$ cat config.mk
export PLATFORM = asap7
export DESIGN_NAME = fifo_bit_packer
export DESIGN_NICKNAME = d
export VERILOG_FILES = /design/src/rtl/fifo_bit_packer_pkg.sv /design/src/rtl/fifo_shift_packer.sv /design/src/rtl/fifo_bit_packer.sv
export SDC_FILE = /design/constraint.sdc
export NUM_CORES = 1
export LEC_CHECK = 0
export BUFFER_PORTS_ARGS = -buffer_cell BUFx2_ASAP7_75t_R
export CELL_PAD_IN_SITES_DETAIL_PLACEMENT = 0
export CELL_PAD_IN_SITES_GLOBAL_PLACEMENT = 1
export CORE_ASPECT_RATIO = 0.6
export CORE_MARGIN = 1
export CORE_UTILIZATION = 40
export CORNER = TC
export DETAILED_ROUTE_END_ITERATION = 8
export PLACE_DENSITY_LB_ADDON = 0.1
export SYNTH_ARGS = -nofsm -noshare
export SYNTH_HDL_FRONTEND = slang
export SYNTH_SLANG_ARGS = --single-unit
$ cat constraint.sdc
# times in ps, capacitances in fF
create_clock -name rd_clk -period 190 [get_ports rd_clk]
set_input_delay 57 -clock rd_clk [delete_from_list [all_inputs] [get_ports rd_clk]]
set_output_delay 57 -clock rd_clk [all_outputs]
set_load 2 [all_outputs]
$ cat src/rtl/fifo_bit_packer_pkg.sv
`default_nettype none
// ============================================================================
// Module      : fifo_bit_packer_pkg
// Description : Shared types and helpers for the FIFO bit packer:
//               the FILL/HOLD state encoding, a clog2 helper for sizing
//               counters, and default beat and word dimensions.
// Revision    : 1.0 - initial release
// ============================================================================
package fifo_bit_packer_pkg;

  typedef enum logic {
    ST_FILL = 1'b0,
    ST_HOLD = 1'b1
  } state_e;

  localparam int DEFAULT_DATA_WIDTH = 1;
  localparam int DEFAULT_WORD_BEATS = 8;

  // Ceiling log2; returns 0 for values of 0 or 1.
  function automatic int clog2(input int value);
    int w;
    int v;
    w = 0;
    v = value - 1;
    while (v > 0) begin
      w = w + 1;
      v = v >> 1;
    end
    return w;
  endfunction

  // A counter that must reach 'beats' inclusive needs clog2(beats+1) bits.
  function automatic int cnt_width(input int beats);
    int w;
    w = clog2(beats + 1);
    return (w < 1) ? 1 : w;
  endfunction

endpackage
`default_nettype wire

$ cat src/rtl/fifo_shift_packer.sv
`default_nettype none
// ============================================================================
// Module      : fifo_shift_packer
// Description : Slot-indexed register array. On load, one beat is written
//               into the slot selected by slot_i, and the other slots hold
//               their values. Clear zeroes the whole word.
//               When FIFO_PACKER_PARITY_EN is defined, an even-parity bit is
//               registered together with the word.
// Revision    : 1.0 - initial release
// ============================================================================
module fifo_shift_packer
  import fifo_bit_packer_pkg::*;
#(
  parameter int DATA_WIDTH = DEFAULT_DATA_WIDTH,
  parameter int WORD_BEATS = DEFAULT_WORD_BEATS,
  parameter int IDX_W      = cnt_width(DEFAULT_WORD_BEATS)
) (
  input  logic                             clk_i,
  input  logic                             rst_ni,
  input  logic                             clear_i,
  input  logic                             load_i,
  input  logic [IDX_W-1:0]                 slot_i,
  input  logic [DATA_WIDTH-1:0]            beat_i,
  output logic [DATA_WIDTH*WORD_BEATS-1:0] data_o
`ifdef FIFO_PACKER_PARITY_EN
  ,
  output logic                             parity_o
`endif
);

  localparam int OUT_W = DATA_WIDTH * WORD_BEATS;

  logic [OUT_W-1:0]      data_q;
  logic [OUT_W-1:0]      data_d;
  logic [WORD_BEATS-1:0] w_slot_hit;

  // Per-slot next value: clear wins, then a load aimed at this slot, else hold.
  generate
    for (genvar g = 0; g < WORD_BEATS; g++) begin : g_slot
      assign w_slot_hit[g] = load_i && (slot_i == IDX_W'(g));
      assign data_d[g*DATA_WIDTH +: DATA_WIDTH] =
        clear_i       ? {DATA_WIDTH{1'b0}} :
        w_slot_hit[g] ? beat_i             :
                        data_q[g*DATA_WIDTH +: DATA_WIDTH];
    end
  endgenerate

  // Word register.
  always_ff @(posedge clk_i or negedge rst_ni) begin
    if (!rst_ni) begin
      data_q <= '0;
    end else begin
      data_q <= data_d;
    end
  end

  assign data_o = data_q;

`ifdef FIFO_PACKER_PARITY_EN
  logic parity_q;

  // Parity is computed from the next word, so it changes in the same cycle as data_q.
  always_ff @(posedge clk_i or negedge rst_ni) begin
    if (!rst_ni) begin
      parity_q <= 1'b0;
    end else begin
      parity_q <= ^data_d;
    end
  end

  assign parity_o = parity_q;
`endif

endmodule
`default_nettype wire

$ cat src/rtl/fifo_bit_packer.sv
`default_nettype none
// ============================================================================
// Module      : fifo_bit_packer
// Description : Reads DATA_WIDTH-bit beats from the FIFO read port and packs
//               WORD_BEATS beats LSB-first into one word. The word is
//               presented on a valid/ready handshake.
//               Optional feature macro: FIFO_PACKER_PARITY_EN adds the
//               out_parity output (even parity of out_data).
// Revision    : 1.0 - initial release
// ============================================================================
module fifo_bit_packer
  import fifo_bit_packer_pkg::*;
#(
  parameter int DATA_WIDTH = DEFAULT_DATA_WIDTH,
  parameter int WORD_BEATS = DEFAULT_WORD_BEATS,
  localparam int OUT_W     = DATA_WIDTH * WORD_BEATS,
  localparam int CNT_W     = cnt_width(WORD_BEATS)
) (
  input  logic                  rd_clk,
  input  logic                  reset_n,
  input  logic [DATA_WIDTH-1:0] fifo_rd_data,
  input  logic                  fifo_empty,
  output logic                  fifo_rd_en,
  output logic [OUT_W-1:0]      out_data,
  output logic                  out_valid,
  input  logic                  out_ready,
`ifdef FIFO_PACKER_PARITY_EN
  output logic                  out_parity,
`endif
  output logic [CNT_W-1:0]      beat_count
);

  localparam logic [CNT_W-1:0] c_beats = CNT_W'(WORD_BEATS);
  localparam logic [CNT_W-1:0] c_last  = CNT_W'(WORD_BEATS - 1);

  state_e           state_q;
  logic [CNT_W-1:0] issued_q;
  logic [CNT_W-1:0] beat_count_q;
  logic             pending_q;
  logic             out_valid_q;

  logic             w_rd_en;
  logic             w_load;
  logic             w_accept;

  // A pop is issued only while filling, only if the FIFO has data, and at most
  // WORD_BEATS times per word. The issued counter prevents over-reading the FIFO.
  assign w_rd_en  = (state_q == ST_FILL) && !fifo_empty && (issued_q < c_beats);
  // A pop issued last cycle returns its data this cycle.
  assign w_load   = (state_q == ST_FILL) && pending_q;
  assign w_accept = (state_q == ST_HOLD) && out_valid_q && out_ready;

  // Control FSM: pop/capture bookkeeping while filling, and the handshake while holding.
  always_ff @(posedge rd_clk or negedge reset_n) begin
    if (!reset_n) begin
      state_q      <= ST_FILL;
      issued_q     <= '0;
      pending_q    <= 1'b0;
      beat_count_q <= '0;
      out_valid_q  <= 1'b0;
    end else begin
      pending_q <= w_rd_en;
      if (w_rd_en) begin
        issued_q <= issued_q + 1'b1;
      end
      case (state_q)
        ST_FILL: begin
          if (pending_q) begin
            beat_count_q <= beat_count_q + 1'b1;
            if (beat_count_q == c_last) begin
              state_q     <= ST_HOLD;
              out_valid_q <= 1'b1;
            end
          end
        end
        ST_HOLD: begin
          if (w_accept) begin
            state_q      <= ST_FILL;
            out_valid_q  <= 1'b0;
            beat_count_q <= '0;
            issued_q     <= '0;
          end
        end
        default: begin
          state_q <= ST_FILL;
        end
      endcase
    end
  end

  fifo_shift_packer #(
    .DATA_WIDTH (DATA_WIDTH),
    .WORD_BEATS (WORD_BEATS),
    .IDX_W      (CNT_W)
  ) u_shift_packer (
    .clk_i    (rd_clk),
    .rst_ni   (reset_n),
    .clear_i  (w_accept),
    .load_i   (w_load),
    .slot_i   (beat_count_q),
    .beat_i   (fifo_rd_data),
`ifdef FIFO_PACKER_PARITY_EN
    .parity_o (out_parity),
`endif
    .data_o   (out_data)
  );

  assign fifo_rd_en = w_rd_en;
  assign out_valid  = out_valid_q;
  assign beat_count = beat_count_q;

endmodule
`default_nettype wire

==> flow_summary.toml, run 1 <==
[die]
die-area_um2 = 64.8
die_h_um = 6.65
die_w_um = 9.75
start_util_pct = 43.5
core-area_um2 = 33.1
pin_count = 19
num_rows = 16

[timing]
setup_viol = 31
fmax_mhz = 4180
period_share_pct = 126
min_period_ps = 239
finClkSkew_ps = 4.30
hold_viol_final = 0
rsz0062_at_grt = "yes"
fin_ws_ps = -49.4
slew-limit-headroom_pct = 74.4
slew_viol_final = 0
final.setup.tns_ps = -616
fin_hold_ws_ps = 12.6
worst_pin_slew_ps = 82.0

[place]
dp_hpwl_um = 225
place.port_buffers = 18
routabilityCongestion = 0.501
pre_cts_ws_ps = -20.6

[global_route]
grt_pass1_wl_um = 551
gr-usage-all-layers_pct = 6.89
grt_pass1_vias = 1155
grt_start_max_net_pins = 20
grt_overflow_total = 0

[detailed_routing]
drtIter0Drc = 50
num_vias = 1326
wl_um = 339
drc = 0
drt_first_pass_iters = 2
antenna_left = 0
wl_per_cell_um = 1.53
viasPerCell = 5.97

[run_status]
violations = "negative setup slack"
outcome = "finished with violations"

[clock_tree]
cts_buffers = 3
clock_sinks = 19
cts_tree = "done"
clk_path_buf_depth = 2
clk_pin_slew_ps = 34
worstSkewPairLatency_ps = 47
h-tree-depth = 1
cts-root-buf = "BUFx2"

[yosys]
synth_area_um2 = 14.4
synth_comb_area_leader = "simple AND/OR/NAND/NOR gates"
yosysWarnings = 1
synth-compound-area-share_pct = 15.3
synth_fa_ha_area_share_pct = 0
yosys.area_share.simple_pct = 24.6
synth-seq-cells = 19
ys_seq_area_share_pct = 50.0
synth.avg_cell_area_um2 = 0.141
yosysUniqueCellTypes = 25
synth_xor_area_share_pct = 2.23
synthCells = 102

[setup_path]
r2r-start = "beat_count[0]"
reg2reg_depth = 5
crit_arrival_ps = 182
start_kind = "register"
crit_fanout = 2
cpPeakStageDelay_ps = 65
worstPathCellList = "BUFx3, AND3x4, BUFx6f"
reg2reg_setup_slack_ps = -35
endpoint_kind = "primary output"
crit_required_ps = 133
crit_type = "register to primary output"
timing.rr.end = "u_shift_packer.data_o[7]"
cp_slowest_cell = "DFFASRHQNx1"

[cells_and_area]
layout.cells.most_common = "BUFx3"
antennaDiodeCount = 0
area_growth_pct = 62.3
finalNetCount = 196
layout_common_cells = "BUFx3, DFFASRHQNx1, TIEHIx1"
drive_gt1_share_pct = 54.7

[pwr]
vdd_drop_max_uv = 7420
power_density_nw_per_um2 = 33000
p_leak_nw = 21.6

[hold_path]
holdCritPathClass = "input pin to asynchronous set/reset pin"

[flow_run]
drv_cap = 0
[layout make-up]
type / count / area, um^2
inverter: 19 / 0.919
clock buffer: 4 / 0.292
sequential: 19 / 7.20
tie: 19 / 0.831
timing repair buffer: 68 / 6.42
multi-input combinational: 61 / 6.79
tap: 32 / 0.933
fill: 180 / 9.74
[state kept, by name (all words and copies together) (netlist names)]
register and cells:
beat_count 4, issued_q 4, out_valid 1, pending_q 1, state_q 1, u_shift_packer.data_o 8
[how the worst max path moves through the flow]
stage / from / to / depth (start not counted)
after global placement: beat_count[0] / u_shift_packer.data_o[7] / 4
final: issued_q[3] / fifo_rd_en / 3
after floorplan: beat_count[0] / u_shift_packer.data_o[1] / 4
after CTS: issued_q[3] / fifo_rd_en / 3
after global routing: issued_q[3] / fifo_rd_en / 3
after detailed placement: state_q / u_shift_packer.data_o[1] / 4
[synthesized netlist by cell type]
master       count  area [um^2]
AND4x1           3        0.306
XOR2x2           1        0.160
AND3x1           7        0.612
AO21x1           8        0.700
AOI21x1          3        0.350
OR2x2            2        0.175
OR3x1            3        0.262
AO32x1           2        0.233
TIEHIx1          1       0.0437
INVx2            2        0.117
AND4x2           1        0.117
NAND2x1          5        0.437
OR5x1            1        0.117
BUFx6f           1        0.146
OA21x2           3        0.306
XNOR2x2          1        0.160
OAI21x1          2        0.233
OA211x2          2        0.233
AND2x2          10        0.875
INVx1           17        0.744
DFFASRHQNx1     19         7.20
OA22x2           1        0.146
OR4x1            4        0.408
BUFx3            1       0.0875
AND5x1           2        0.233
[what timing repair did]
| item | CTS | global route |
|---|---|---|
| gates resized for setup | 35 | 5 |
| setup buffers | 22 | 9 |
| hold buffers | 0 | 0 |
| pin swaps | 14 | 11 |
| endpoints found under the hold margin | 0 | 0 |
| endpoints found under the setup margin | 32 | 32 |
| cloned | 1 | 0 |
[critical path, delay by kind of cell, from the launching register on]
kind	cells	cell delay, ps
flip-flops	1	65
buffers and inverters	2	42
AND/OR/NAND/NOR	1	28
[stage by stage]
step                      util, %  instance area [um^2]  std cells  total power, W
after floorplan                 -                  15.2        120        0.000428
after global placement       57.1                  18.9        186        0.000539
after detailed placement     57.1                  18.9        186        0.000541
after CTS                    67.7                  22.4        213        0.000729
after global routing         70.6                  23.4        222        0.000798
final                        70.6                  23.4        222        0.000772
[logic make-up (layout without fill, tap and decap cells)]
| group | count (synthesis) | count (layout) |
|---|---|---|
| DFF | 19 | 19 |
| other | 1 | 19 |
| and+or+nand+nor | 38 | 38 |
| xor gates and xnor gates | 2 | 2 |
| buffers and inverters | 21 | 91 |
| AOI/OAI and AO/OA | 21 | 21 |
[layer usage]
metal / part of all wire (%) / wire, um / up-vias / track usage, %
M1: - / - / 503 / -
M2: 41 / 139 / 707 / 16.7
M3: 42 / 143 / 96 / 12.2
M4: 12 / 40 / 18 / 2.44
M5: 4.4 / 15 / 2 / 2.52
M6: 0 / 0 / 0 / 0
M7: 0 / 0 / - / 0
[where the power goes]
| group | total, W | switching [W] | leakage (nW) | internal, W |
|---|---|---|---|---|
| Clock | 0.0000577 | 0.0000362 | 0.273 | 0.0000215 |
| Combinational | 0.000506 | 0.000201 | 18.2 | 0.000305 |
| Sequential | 0.000209 | 0.0000291 | 3.13 | 0.000180 |
| Total | 0.000772 | 0.000266 | 21.6 | 0.000506 |
No activity file was read; power rests on OpenSTA's default activity.
==> run 2, diff against run 1 <==
--- a/config.mk
+++ b/config.mk
@@ -10,10 +10,12 @@
 export CELL_PAD_IN_SITES_GLOBAL_PLACEMENT = 1
 export CORE_ASPECT_RATIO = 0.6
 export CORE_MARGIN = 1
-export CORE_UTILIZATION = 40
+export CORE_UTILIZATION = 39
 export CORNER = TC
 export DETAILED_ROUTE_END_ITERATION = 8
 export PLACE_DENSITY_LB_ADDON = 0.1
 export SYNTH_ARGS = -nofsm -noshare
 export SYNTH_HDL_FRONTEND = slang
+export SYNTH_HIERARCHICAL = 1
+export SYNTH_MINIMUM_KEEP_SIZE = 0
 export SYNTH_SLANG_ARGS = --single-unit
==> flow_summary.toml, run 2 <==
[run_status]
outcome = "finished with violations"
violations = "negative setup slack"

[timing]
slew-limit-headroom_pct = 72.8
fin_ws_ps = -51.8
rsz0062_at_grt = "yes"
min_period_ps = 242
worst_pin_slew_ps = 87.1
hold_viol_final = 0
slew_viol_final = 0
period_share_pct = 127
setup_viol = 32
fin_hold_ws_ps = 12.9
fmax_mhz = 4140
finClkSkew_ps = 4.38

[global_route]
gr-usage-all-layers_pct = 7.37
grt_overflow_total = 0
grt_pass1_vias = 1301
grt_start_max_net_pins = 20
grt_pass1_wl_um = 602

[yosys]
yosysUniqueCellTypes = 26
synth_area_um2 = 14.7
synth_most_common_cell = "INVx1"
synth.top_cell.area_share_pct = 48.9
synthFlopType = "DFFASRHQNx1"
netlist.top_cell.by_area = "DFFASRHQNx1"
synth.area.top_cells = "DFFASRHQNx1, INVx1, AND3x1, NOR2x1, AO21x1"
ys_async_sr_fraction_pct = 100
yosysWarnings = 33
ys_seq_area_share_pct = 48.9
synth-seq-cells = 19
ys_top_cells_by_count = "INVx1, DFFASRHQNx1, AND3x1"
synthCells = 112
synth.avg_cell_area_um2 = 0.132

[pwr]
p_leak_nw = 22.3
power_density_nw_per_um2 = 33600
vdd_drop_max_uv = 7820
report.power.total_w = 0.000806

[flow_run]
drv_cap = 0

[setup_path]
crit_fanout = 2
reg2reg_setup_slack_ps = -43
timing.rr.end = "issued_q[1]"
crit_start = "issued_q[3]"
r2r-start = "state_q"
crit_type = "register to primary output"
reg2reg_depth = 6
crit_required_ps = 133
endpoint_kind = "primary output"
crit_arrival_ps = 185
start_kind = "register"

[cells_and_area]
finalNetCount = 202
layout.cells.most_common = "BUFx3"
antennaDiodeCount = 0
layout_common_cells = "BUFx3, INVx1, DFFASRHQNx1, TIEHIx1, BUFx6f"
final_cell_count_no_fill = 230
drive_gt1_share_pct = 50.0
area_growth_pct = 62.9
largest_reg_flops = 8
fin_util_pct = 66.4

[clock_tree]
h-tree-depth = 1
cts_tree = "done"
clk_path_buf_depth = 2
cts-root-buf = "BUFx2"
cts_buffers = 3
cts.hold.buffers_added = 0
worstSkewPairLatency_ps = 47
clk_pin_slew_ps = 34
clock_sinks = 19

[detailed_routing]
antenna_left = 0
num_vias = 1335
drc = 0
drt_first_pass_iters = 4
viasPerCell = 5.80
wl_um = 367
wl_per_cell_um = 1.60
drtIter0Drc = 16

[place]
dp_hpwl_um = 229
place.port_buffers = 18
routabilityCongestion = 0.531
dp_cells = 203
pre_cts_ws_ps = -36.7

[die]
die_h_um = 6.76
num_rows = 17
die_w_um = 9.94
start_util_pct = 40.7
core-area_um2 = 36.2
pin_count = 19
die-area_um2 = 67.2

[hold_path]
holdCritPathClass = "input pin to asynchronous set/reset pin"
==> run 2: changes by cell type after synthesis, sizes merged, moves of 2 or more <==
cell / delta
INV: +10
NOR2: +7
AND2: -5
OR3: +4
AND3: +2
AND5: +2
AO21: -2
AOI21: -2
BUF: -2
==> run 2: worst max-delay path by stage <==
stage | endpoint | cells past startpoint
final | fifo_rd_en | 3
after global routing | fifo_rd_en | 3
after CTS | fifo_rd_en | 3
after detailed placement | issued_q[3] | 5
after global placement | issued_q[1] | 5
after floorplan | u_shift_packer/data_o[0] | 6
==> run 2: cell families after synthesis <==
logic type / share of synthesized area, %
buffers and inverters: 9.30
AO/OA/AOI/OAI: 10.4
flip-flops: 48.9
XOR/XNOR: 1.09
AND/OR/NAND/NOR: 29.8
other: 0.593
==> run 2: stage by stage <==
stage               setup TNS [ps]  area (um^2)
floorplan                     -334         16.0
global placement              -446         20.3
detailed placement            -489         20.3
CTS                           -853         23.8
global route                 -1074         24.0
finish                        -887         24.0
==> run 2: layout make-up <==
| type | count | area, um^2 |
|---|---|---|
| clock buffers | 4 | 0.292 |
| fillers | 182 | 12.2 |
| inverters | 29 | 1.53 |
| multi-input cells | 62 | 6.60 |
| flip-flops and latches | 19 | 7.20 |
| well taps | 34 | 0.991 |
| tie cells | 19 | 0.831 |
| repair buffers | 63 | 6.56 |
==> run 2: what timing repair did <==
| item | 4_1_cts | 5_1_grt |
|---|---|---|
| setup buffers | 19 | 3 |
| cloned | 1 | 0 |
| gates resized for setup | 39 | 0 |
| pin swaps | 14 | 4 |
| setup endpoints to repair | 32 | 32 |
==> run 2: where the power goes <==
group / internal, W / leakage [nW] / switching (W) / total [W]
clock network: 0.0000215 / 0.273 / 0.0000373 / 0.0000588
registers: 0.000189 / 3.20 / 0.0000349 / 0.000224
logic: 0.000305 / 18.8 / 0.000218 / 0.000523
total: 0.000515 / 22.3 / 0.000290 / 0.000806
==> run 2: worst max-delay path, stage by stage (launching register included) <==
cell and delay [ps]:
DFFASRHQNx1 67, BUFx3 23, AND3x1 27, BUFx3 21
==> run 2: routing by layer <==
layer	GRT usage [%]	routed length [um]	vias to the layer above
M1	-	-	517
M2	15.5	135	706
M3	15.6	181	92
M4	2.78	36	20
M5	1.99	13	0
M6	0	0	0
M7	0	0	-
==> run 3, diff against run 2 <==
--- a/config.mk
+++ b/config.mk
@@ -10,8 +10,9 @@
 export CELL_PAD_IN_SITES_GLOBAL_PLACEMENT = 1
 export CORE_ASPECT_RATIO = 0.6
 export CORE_MARGIN = 1
-export CORE_UTILIZATION = 39
+export CORE_UTILIZATION = 43
 export CORNER = TC
+export CTS_BUF_LIST = BUFx8_ASAP7_75t_R
 export DETAILED_ROUTE_END_ITERATION = 8
 export PLACE_DENSITY_LB_ADDON = 0.1
 export SYNTH_ARGS = -nofsm -noshare
==> constraint.sdc (replaced) <==
# times in ps, capacitances in fF
create_clock -name rd_clk -period 230 [get_ports rd_clk]
set_input_delay 69 -clock rd_clk [delete_from_list [all_inputs] [get_ports rd_clk]]
set_output_delay 69 -clock rd_clk [all_outputs]
set_load 2 [all_outputs]
==> flow_summary.toml, run 3 (same netlist as run 2, synthesis figures left out) <==
[global_route]
grt_start_max_net_pins = 20
grt_pass1_vias = 1073
gr-usage-all-layers_pct = 6.41
grt_pass1_wl_um = 505
grt_overflow_total = 0

[detailed_routing]
drc = 0
wl_per_cell_um = 1.55
wl_um = 315
drtIter0Drc = 16
antenna_left = 0
drt_first_pass_iters = 3
viasPerCell = 5.97
num_vias = 1212

[cells_and_area]
area_growth_pct = 37.9
finalNetCount = 177
layout_common_cells = "INVx1, BUFx3, DFFASRHQNx1, TIEHIx1, BUFx2"
largest_reg_flops = 8
seq_area_um2 = 7.20
antennaDiodeCount = 0
final_cell_count_no_fill = 203
multi_input_area_um2 = 6.14
drive_gt1_share_pct = 39.8
fin_util_pct = 62.7
num-fill-cells = 178

[setup_path]
crit_start = "state_q"
start_kind = "register"
crit_required_ps = 161
r2r-start = "state_q"
cpPeakStageDelay_ps = 60
cp_common_cell = "BUFx3"
worstPathCellList = "BUFx3, AND3x1, BUFx3"
crit_fanout = 2
cp_slowest_cell = "DFFASRHQNx1"
crit_type = "register to primary output"
crit_arrival_ps = 174
endpoint_kind = "primary output"

[timing]
slew-limit-headroom_pct = 73.1
slew_viol_final = 0
setup_viol = 3
min_period_ps = 243
fmax_mhz = 4110
fin_ws_ps = -13.5
finClkSkew_ps = 2.04
hold_viol_final = 0
period_share_pct = 106
worst_pin_slew_ps = 86.2
rsz0062_at_grt = "yes"
final.setup.tns_ps = -22.8

[pwr]
p_leak_nw = 15.8
power_density_nw_per_um2 = 27800
vdd_drop_max_uv = 5630

[place]
dp_cells = 190
pre_cts_ws_ps = 0.349
routabilityCongestion = 0.528
place.port_buffers = 18
dp_hpwl_um = 213

[die]
core-area_um2 = 32.4
die_h_um = 6.54
num_rows = 16
pin_count = 19
die-area_um2 = 62.5
start_util_pct = 45.5
die_w_um = 9.56

[clock_tree]
cts_buffers = 3
cts_tree = "done"
clock_sinks = 19
clk_pin_slew_ps = 16
clk_path_buf_depth = 2
worstSkewPairLatency_ps = 45
h-tree-depth = 1
cts-root-buf = "BUFx8"
cts.hold.buffers_added = 0

[run_status]
outcome = "finished with violations"
violations = "negative setup slack"

[flow_run]
drv_cap = 0

[hold_path]
holdCritPathClass = "input pin to asynchronous set/reset pin"
[run 3: routing by layer]
metal | global-route usage, % | routed length (um)
M7 | 0 | 0
M5 | 1.79 | 13
M6 | 0 | 0
M4 | 2.76 | 26
M3 | 11.2 | 143
M2 | 15.8 | 131
[run 3: path summary, 6_finish.rpt]
check / end / slack, ps / cells past startpoint
max: fifo_rd_en / -13 / 3
min: u_shift_packer/data_o[3] / 34 / 1
max reg2reg: u_shift_packer/data_o[1] / -5 / 8
min reg2reg: issued_q[3] / 63 / 1
max in group asynchronous: beat_count[3] / 175 / 1
min in group rd_clk: out_valid / 51 / 3
[run 3: cell type report]
| class | count | share of cell area [%] |
|---|---|---|
| inverters | 29 | 7.46 |
| well taps | 32 | 4.59 |
| clock inverters | 1 | 0.215 |
| flip-flops and latches | 19 | 35.4 |
| clock buffers | 3 | 2.58 |
| multi-input cells | 62 | 30.2 |
| tie cells | 19 | 4.09 |
| repair buffers | 38 | 15.4 |
[run 3: worst max-delay path: cells and delay by family (launching register included)]
kind	cells	cell delay (ps)
buffers and inverters	2	43
flip-flops	1	60
AND/OR/NAND/NOR	1	26
[run 3: what timing repair did]
item | CTS | global route
setup buffers | 8 | 1
endpoints found under the setup margin | 6 | 2
pin swaps | 0 | 5
gates resized for setup | 5 | 3
[run 3: metrics by stage]
stage                     hold slack [ps]  total power, W  instance area, um^2
final                                34.1        0.000565                 20.3
after global routing                 34.7        0.000583                 20.3
after floorplan                      47.8        0.000366                 15.6
after detailed placement             62.8        0.000446                 18.8
after CTS                            34.8        0.000555                 20.2
after global placement               63.3        0.000443                 18.8
[run 3: where the power goes]
group	total (W)	internal, W	switching, W
clock	0.0000787	0.0000453	0.0000334
sequential	0.000188	0.000157	0.0000308
combinational	0.000298	0.000154	0.000144
total	0.000565	0.000356	0.000209
